File: src/rtl/uart_alu_wrap.sv
// uart_alu_wrap: UART packet engine answering echo / add32 / mul32 commands.
// 8N1 serial in and out, byte FIFO between the command parser and the transmitter.

module uart_rx #(
   parameter logic [15:0] Prescale = 16'd27
) (
   input  logic       clk,
   input  logic       rst,
   input  logic       rxd,
   output logic [7:0] tdata,
   output logic       tvalid,
   input  logic       tready
);
   localparam logic [18:0] BitLen  = {Prescale, 3'b000};
   localparam logic [18:0] HalfLen = {1'b0, Prescale, 2'b00};

   logic [1:0]  sync;
   logic        busy;
   logic [18:0] tmr;
   logic [3:0]  idx;
   logic [7:0]  sh;

   // bit timer samples start/data/stop near bit centre; bad stop drops the byte
   always_ff @(posedge clk or posedge rst) begin
      if (rst) begin
         sync   <= 2'b11;
         busy   <= 1'b0;
         tmr    <= '0;
         idx    <= '0;
         sh     <= '0;
         tdata  <= '0;
         tvalid <= 1'b0;
      end else begin
         sync <= {sync[0], rxd};
         if (tvalid && tready) tvalid <= 1'b0;
         if (!busy) begin
            if (!sync[1]) begin
               busy <= 1'b1;
               tmr  <= HalfLen - 19'd1;
               idx  <= '0;
            end
         end else if (tmr != '0) begin
            tmr <= tmr - 19'd1;
         end else begin
            tmr <= BitLen - 19'd1;
            if (idx == 4'd0) begin
               if (sync[1]) busy <= 1'b0;
               else idx <= 4'd1;
            end else if (idx != 4'd9) begin
               sh  <= {sync[1], sh[7:1]};
               idx <= idx + 4'd1;
            end else begin
               busy <= 1'b0;
               if (sync[1] && (!tvalid || tready)) begin
                  tvalid <= 1'b1;
                  tdata  <= sh;
               end
            end
         end
      end
   end
endmodule

module uart_tx #(
   parameter logic [15:0] Prescale = 16'd27
) (
   input  logic       clk,
   input  logic       rst,
   input  logic [7:0] tdata,
   input  logic       tvalid,
   output logic       tready,
   output logic       txd
);
   localparam logic [18:0] BitLen = {Prescale, 3'b000};

   logic        busy;
   logic [18:0] tmr;
   logic [3:0]  idx;
   logic [8:0]  sh;

   assign tready = !busy;

   // shift out start bit, 8 data bits LSB first, then stop bit
   always_ff @(posedge clk or posedge rst) begin
      if (rst) begin
         busy <= 1'b0;
         tmr  <= '0;
         idx  <= '0;
         sh   <= '1;
         txd  <= 1'b1;
      end else if (!busy) begin
         if (tvalid) begin
            busy <= 1'b1;
            txd  <= 1'b0;
            sh   <= {1'b1, tdata};
            idx  <= '0;
            tmr  <= BitLen - 19'd1;
         end
      end else if (tmr != '0) begin
         tmr <= tmr - 19'd1;
      end else if (idx != 4'd9) begin
         txd <= sh[0];
         sh  <= {1'b1, sh[8:1]};
         idx <= idx + 4'd1;
         tmr <= BitLen - 19'd1;
      end else begin
         busy <= 1'b0;
      end
   end
endmodule

module uart_alu_wrap #(
   parameter logic [15:0] Prescale = 16'd27
) (
   input  logic clk_i,
   input  logic reset_i,
   input  logic rx_data_i,
   output logic tx_data_o
);
   typedef enum logic [2:0] {HDR0, HDR1, LENL, LENH, PAYLOAD, RESP} state_t;

   state_t      state, nxt;
   logic [7:0]  rx_byte, op, len_lo, push_data;
   logic        rx_valid, rx_ready, take, push, arith, last;
   logic [15:0] plen, pcnt, len_full;
   logic [31:0] acc, word, nword;
   logic [1:0]  ridx;
   logic [7:0]  mem [8];
   logic [2:0]  wp, rp;
   logic [3:0]  fcnt;
   logic        full, empty, pop, tx_ready;

   uart_rx #(.Prescale(Prescale)) u_rx (
      .clk(clk_i), .rst(reset_i), .rxd(rx_data_i),
      .tdata(rx_byte), .tvalid(rx_valid), .tready(rx_ready)
   );

   uart_tx #(.Prescale(Prescale)) u_tx (
      .clk(clk_i), .rst(reset_i), .tdata(mem[rp]),
      .tvalid(!empty), .tready(tx_ready), .txd(tx_data_o)
   );

   assign full     = fcnt == 4'd8;
   assign empty    = fcnt == 4'd0;
   assign pop      = tx_ready && !empty;
   assign arith    = (op == 8'hA5) || (op == 8'hB4);
   assign len_full = {rx_byte, len_lo};
   assign nword    = {rx_byte, word[31:8]};
   assign last     = (pcnt + 16'd1) == plen;
   assign rx_ready = (state != RESP) && !full;
   assign take     = rx_valid && rx_ready;

   // packet state register
   always_ff @(posedge clk_i or posedge reset_i) begin
      if (reset_i) state <= HDR0;
      else state <= nxt;
   end

   // next state and FIFO push source (echo byte or result byte)
   always_comb begin
      nxt       = state;
      push      = 1'b0;
      push_data = rx_byte;
      unique case (state)
         HDR0: if (take) nxt = HDR1;
         HDR1: if (take) nxt = LENL;
         LENL: if (take) nxt = LENH;
         LENH: if (take) begin
            if (len_full > 16'd4) nxt = PAYLOAD;
            else if (arith) nxt = RESP;
            else nxt = HDR0;
         end
         PAYLOAD: if (take) begin
            push = op == 8'hEC;
            if (last) nxt = arith ? RESP : HDR0;
         end
         RESP: if (!full) begin
            push      = 1'b1;
            push_data = acc[{ridx, 3'b000} +: 8];
            if (ridx == 2'd3) nxt = HDR0;
         end
         default: nxt = HDR0;
      endcase
   end

   // header capture, payload counting and word accumulation
   always_ff @(posedge clk_i or posedge reset_i) begin
      if (reset_i) begin
         op     <= '0;
         len_lo <= '0;
         plen   <= '0;
         pcnt   <= '0;
         acc    <= '0;
         word   <= '0;
         ridx   <= '0;
      end else begin
         if (take && state == HDR0) begin
            op   <= rx_byte;
            acc  <= (rx_byte == 8'hB4) ? 32'd1 : 32'd0;
            pcnt <= '0;
            word <= '0;
            ridx <= '0;
         end
         if (take && state == LENL) len_lo <= rx_byte;
         if (take && state == LENH)
            plen <= (len_full > 16'd4) ? len_full - 16'd4 : 16'd0;
         if (take && state == PAYLOAD) begin
            pcnt <= pcnt + 16'd1;
            word <= nword;
            if (pcnt[1:0] == 2'd3)
               acc <= (op == 8'hA5) ? acc + nword : acc * nword;
         end
         if (push && state == RESP) ridx <= ridx + 2'd1;
      end
   end

   // FIFO pointers and occupancy
   always_ff @(posedge clk_i or posedge reset_i) begin
      if (reset_i) begin
         wp   <= '0;
         rp   <= '0;
         fcnt <= '0;
      end else begin
         if (push) wp <= wp + 3'd1;
         if (pop) rp <= rp + 3'd1;
         fcnt <= fcnt + {3'b000, push} - {3'b000, pop};
      end
   end

   // FIFO storage
   always_ff @(posedge clk_i) begin
      if (push) mem[wp] <= push_data;
   end
endmodule

File: config.mk
export PLATFORM = ihp-sg13g2
export DESIGN_NAME = uart_alu_wrap
export DESIGN_NICKNAME = d
export VERILOG_FILES = /design/src/rtl/uart_alu_wrap.sv
export SDC_FILE = /design/constraint.sdc
export NUM_CORES = 2
export LEC_CHECK = 0
export BUFFER_PORTS_ARGS = -buffer_cell sg13g2_buf_2
export CAP_MARGIN = 20
export CORE_ASPECT_RATIO = 1.75
export CORE_UTILIZATION = 40
export DETAILED_ROUTE_END_ITERATION = 16
export GPL_TIMING_DRIVEN = 0
export PLACE_DENSITY = 0.56
export SETUP_SLACK_MARGIN = 0.02
export SLEW_MARGIN = 20
export SYNTH_ARGS = -nofsm -noshare
export SYNTH_HDL_FRONTEND = slang
export SYNTH_SLANG_ARGS = --single-unit
File: constraint.sdc
create_clock -name clk_i -period 6 [get_ports clk_i]
set_input_delay 1.2 -clock clk_i [delete_from_list [all_inputs] [get_ports clk_i]]
set_output_delay 1.2 -clock clk_i [all_outputs]
set_load 0.01 [all_outputs]
# Word-level counts from Yosys, hierarchy flattened
# Memory sizes are Yosys's and may differ from the RTL's.
# Cells that the tools add are included.
[word_totals]
reg_bits = 204
ram_bits = 64
input_bits = 3
output_inout_bits = 1
wordCells = 172
mem_count = 1
[op_classes]
add_sub_neg = 12
mul = 1
magnitude_cmp = 1
eq_ne = 32
shift = 1
n_mux = 70
bitwise = 3
reduce_logical = 28
[mem_list]
columns = ["name", "depth", "word_bits", "rd", "rd_clocked_by_memory_dff", "write_ports", "line", "rtl"]
rows = [
  ["mem", 8, 8, 1, 0, 1, "128", "logic [7:0] mem [8];"],
]
[ops]
columns = ["operator", "n"]
rows = [
  ["$mux 32", 6],
  ["$mux 19", 7],
  ["$mux 16", 3],
  ["$mux 4", 10],
  ["$reduce_bool 19->1", 2],
  ["$sub 19x1->19 const B", 2],
  ["$mux 9", 4],
  ["$add 32x32->32", 1],
  ["$eq 8x8->1 const B", 4],
  ["$mul 32x32->32", 1],
  ["$shiftx 32x6->8", 1],
  ["$mux 3", 10],
  ["$ne 2x2->1 const B", 13],
  ["$mux 1", 24],
  ["$pmux 3 s6", 1],
  ["$add 16x1->16 const B", 1],
  ["$eq 16x16->1", 1],
  ["$gt 16x3->1 const B", 1],
  ["$mux 8", 2],
  ["$sub 16x3->16 const B", 1],
  ["$logic_and 1x1->1", 9],
  ["$ne 3x3->1 const B", 3],
  ["$add 4x1->4 const B", 2],
  ["$logic_not 4->1", 2],
  ["other kinds (23)", 37],
]

# Depth between registers and ports, before layout
[logic_depth]
depth_word = 10
ltp_mapped = 34
mapped_depth_nobuf = 24

# Cells and area by module
# A second synthesis with hierarchy kept.
[hier_totals]
cells_unflattened = 5219
hier_area_um2 = 65635.6
[modules_own_cells]
columns = ["module", "n_inst", "cells_each", "area_each_um2"]
rows = [
  ["uart_alu_wrap", 1, 4817, 58657.9],
  ["uart_rx", 1, 201, 3737.5],
  ["uart_tx", 1, 201, 3240.2],
]

# Least setup slack after synthesis
# No wires, ideal clock.
[synth_path]
path_kind = "register to register"
start = "reg word[14]"
end = "reg acc[31]"
arrival_time_ns = 3.657
slack_ns = 2.215
path_stages_with_launch = 32
path_buffers = 8
synth_period_minus_slack_ns = 3.785
cell_sequence = "dfrbpq_1 > buf_8 > buf_16 > buf_8 > buf_4 > nand2_1 > xnor2_1 > a21oi_1 > xor2_1 > xnor2_1 > buf_1 > xor2_1 > buf_1 > mux2_1 > o21ai_1 > nand2_1 > xnor2_1 > xnor2_1 > a22oi_1 > a221oi_1 > buf_4 > a21oi_2 > nand3_1 > a221oi_1 > buf_4 > nor2_1 > nor4_2 > o21ai_1 > a21o_1 > o21ai_1 > mux2_1 > o21ai_1"
[synth_between]
elab_chain_cells = 4
[synth_rtl]
columns = ["element", "line", "rtl"]
rows = [
  ["start, declared", "126", "logic [31:0] acc, word, nword;"],
  ["start signal, assigned", "209", "word <= nword;"],
  ["$mul 32x32->32 or $add 32x32->32 (tied branches)", "211", "acc <= (op == 8'hA5) ? acc + nword : acc * nword;"],
  ["$mux 32 *", "211", ""],
  ["$mux 32 *", "210", "if (pcnt[1:0] == 2'd3)"],
  ["$mux 32 *", "207", "if (take && state == PAYLOAD) begin"],
  ["end signal, assigned", "199", "acc <= (rx_byte == 8'hB4) ? 32'd1 : 32'd0;"],
  ["end signal, assigned", "211", ""],
  ["end, declared", "126", ""],
]
# Every way passes the cells marked *; elsewhere a longest branch is shown, timed or not.
# A chain may end at the register's enable or synchronous reset.

# Worst setup path in the final report
[layout_path]
start = "reg acc[1]"
end = "reg acc[31]"
[layout_between]
elab_chain_cells = 4
[layout_rtl]
columns = ["element", "line"]
rows = [
  ["$mul 32x32->32 or $add 32x32->32 (tied branches)", "211"],
  ["$mux 32 *", "211"],
  ["$mux 32 *", "210"],
  ["$mux 32 *", "207"],
]
# Marks and branches as above.

==> results_dict.tcl <==
set metrics [dict create \
    cts_buffers 42 \
    grt_use_total 0.133 \
    cts_max_level 3 \
    io_pins 4 \
    startpoint_type "register" \
    cts_buffer_depth 3 \
    hold_path_startpoint "u_rx.sync[0]$_DFF_PP1_" \
    cp-end-kind "register" \
    reg2reg_from "acc[1]$_DFF_PP0_" \
    coreArea_sq_um 168000 \
    yosys-top-cells-area "dfrbpq_1, xnor2_1, nand2_1" \
    crit_start "acc[1]$_DFF_PP0_" \
    required_ps 6140 \
    path_max_fanout 8 \
    path_clk_slew_ps 30 \
    path_delay_family "buffers and inverters" \
    crit_type "reg2reg" \
    crit_path_frequent_cell "buf_2" \
    viasPerCell 6.80 \
    drc_errors 0 \
    max_stage_delay_ps 250 \
    timing.fmax_mhz 178 \
    synth_common_cells "nand2_1, xnor2_1, o21ai_1, buf_1, nor2_1" \
    wl_microns 210000 \
    dp.cells 5816 \
    gp_congestion 0.567 \
    seq_area_frac_synth 0.188 \
    grt_pass1_vias 36573 \
    peakVddDrop_mv 8.47 \
    min_path_type "reg2reg" \
    cts.sinks 259 \
    holdBufCountCts 0 \
    postSynthCellCount 5452 \
    antenna_cells 0 \
    hold_violations 0 \
    hold_ws_ps 197 \
    nWellTaps 0 \
    fillCellCount 10723 \
    outcome "completed" \
    overflow 0 \
    ys_types 36 \
    post_drt_wl_per_cell_microns 35.6 \
    report.final.slew_viol_count 0 \
    die_area_sq_um 200000 \
    critPathSlowestCell "mux2_1" \
    finClkSkew_ps 9.08 \
    root_buffer "buf_16" \
    setup_violations 0 \
    grt_max_degree 9 \
    first_iter_violations 3620 \
    drv_fanout 0 \
    synth_seq_cells 259 \
    vias 40047 \
    grt_pass1_wl_microns 296000 \
    drive_above_1_share 0.0605 \
    cap_violations 0 \
    yosysMostFrequentCell "nand2_1" \
    port_buffers 3 \
    yosysTopAreaCell "dfrbpq_1" \
    netlist_area_sq_um 67400 \
    dp_hpwl_microns 177000 \
    yosysTopAreaCellShare 0.188 \
    period_needed_ps 5610 \
    arrival_ps 5740 \
    p_leak_nw 6250 \
    rows 143 \
    fp.dieW_microns 345 \
    p_per_area_nw_per_um2 59.4 \
    worst_slew_margin_rel 0.800 \
    tightest_slew_ps 501 \
    drtPass1Iterations 5 \
    avgSynthCellArea_sq_um 12.4 \
    final_util 0.434 \
    ant_nets 0 \
    start_util 0.402 \
    area_growth_pct 7.89 \
    synthFlopType "dfrbpq_1" \
    antenna_found_initial 0 \
    layout.nets 5886 \
    clk_latency_ps 280 \
    yosys_warnings 1 \
    crit_buf_inv 15 \
    finalNonFillerCells 5889 \
    rsz0062_at_grt "true" \
    cts_tree "built" \
    die_h_microns 578 \
    fin_crit_sh 0.934 \
]
[routing by layer]
| layer | wire (microns) | vias to the layer above | part of all wire | track usage |
|---|---|---|---|---|
| Metal5 | 633 | - | 0.0030 | 0 |
| Metal4 | 35600 | 81 | 0.17 | 0.0529 |
| Metal3 | 73000 | 2375 | 0.35 | 0.169 |
| Metal2 | 100000 | 18440 | 0.48 | 0.329 |
| Metal1 | - | 19151 | - | - |
[cells by family (layout without fill, tap and decap cells)]
family / count (synthesis) / in the layout / share of synthesized area
flip-flops: 259 / 259 / 0.188
AND/OR/NAND/NOR: 2182 / 2182 / 0.273
other: 1 / 64 / 0.000108
AO/OA/AOI/OAI: 1113 / 1113 / 0.165
buffers and inverters: 717 / 1091 / 0.103
multiplexers: 175 / 175 / 0.0542
XOR/XNOR: 1005 / 1005 / 0.216
[path summary, 6_finish.rpt]
check,to,slack (ps),cells after the start
worst min register to register,u_rx.sync[1]$_DFF_PP1_,200,0
worst max register to register,acc[31]$_DFF_PP0_,390,37
min in group asynchronous,word[23]$_DFFE_PP0P_,1580,4
max in group asynchronous,u_tx.busy$_DFF_PP0_,3490,7
worst max-delay path,acc[31]$_DFF_PP0_,390,37
worst min-delay path,u_rx.sync[1]$_DFF_PP1_,200,0
[repair_timing]
action	4_1_cts	5_1_grt
pin swaps	6	21
setup buffers	3	20
setup endpoints to repair	12	8
resized for setup	16	50
[worst register-to-register path: cells and delay by family, from the launching register on]
| kind | cells | stage delay [ps] |
|---|---|---|
| buf+inv | 15 | 2110 |
| xor+xnor | 10 | 1530 |
| compound gates | 7 | 920 |
| simple gates | 4 | 460 |
| mux | 1 | 250 |
| flops | 1 | 190 |
[stage by stage]
stage / setup WS, ps / area [sq um] / power, mW / TNS (ps)
floorplan: 1290 / 67900 / 2.52 / 0
finish: 394 / 72700 / 4.32 / 0
CTS: 26.2 / 72400 / 4.33 / 0
global route: -12.2 / 72700 / 4.41 / -12.2
global placement: -479 / 67900 / 2.55 / -65070
detailed placement: -847 / 70100 / 2.53 / -6420
[registers in the layout, indices dropped and copies added (netlist names)]
register	cells
u_tx.sh	8
u_rx.sh	8
len_lo	8
u_rx.tmr	19
op	8
ridx	2
plen	16
u_rx.tvalid	1
pcnt	16
fcnt	4
rp	3
u_rx.busy	1
word	24
u_tx.busy	1
u_rx.sync	2
state	3
u_rx.idx	4
u_tx.tmr	19
mem	64
acc	32
wp	3
u_rx.tdata	8
u_tx.txd	1
u_tx.idx	4
[cells in the final DEF (no fill, tap or decap), types with 21 or more instances in the layout]
master    Yosys  layout
nand2_1     859     853
xnor2_1     757     757
buf_1       362     627
o21ai_1     518     518
nor2_1      350     350
dfrbpq_1    259     259
a21oi_1     259     257
xor2_1      248     248
a22oi_1     161     161
mux2_1      151     151
nand3_1     149     149
inv_1       148     148
buf_2        79     129
and2_1      128     128
nand4_1     126     126
a21o_1      122     122
or2_1       118     118
nor3_1      113     111
nand2b_1    102     102
nor2b_1      84      84
buf_8        69      72
tiehi         1      64
buf_16       10      60
buf_4        49      55
a221oi_1     37      37
and3_1       36      36
or3_1        32      32
mux4_1       24      24
nand3b_1     22      22
and4_1       21      21
[area by class of cell]
cell class / count / area (sq um) / share of cell area
clock buffer: 50 / 2270 / 0.0312
sequential: 259 / 12700 / 0.174
tie: 64 / 464 / 0.00639
multi-input combinational: 4475 / 47800 / 0.658
inverter: 148 / 806 / 0.0111
timing repair buffer: 324 / 2530 / 0.0348
buffer: 569 / 6140 / 0.0844
[power breakdown]
| group | internal, mW | total (mW) | switching [mW] |
|---|---|---|---|
| Combinational | 0.0357 | 0.0950 | 0.0586 |
| Sequential | 2.41 | 2.42 | 0.0158 |
| Clock | 1.21 | 1.81 | 0.589 |
| Total | 3.65 | 4.32 | 0.663 |
No activity file was read; power rests on OpenSTA's default activity.
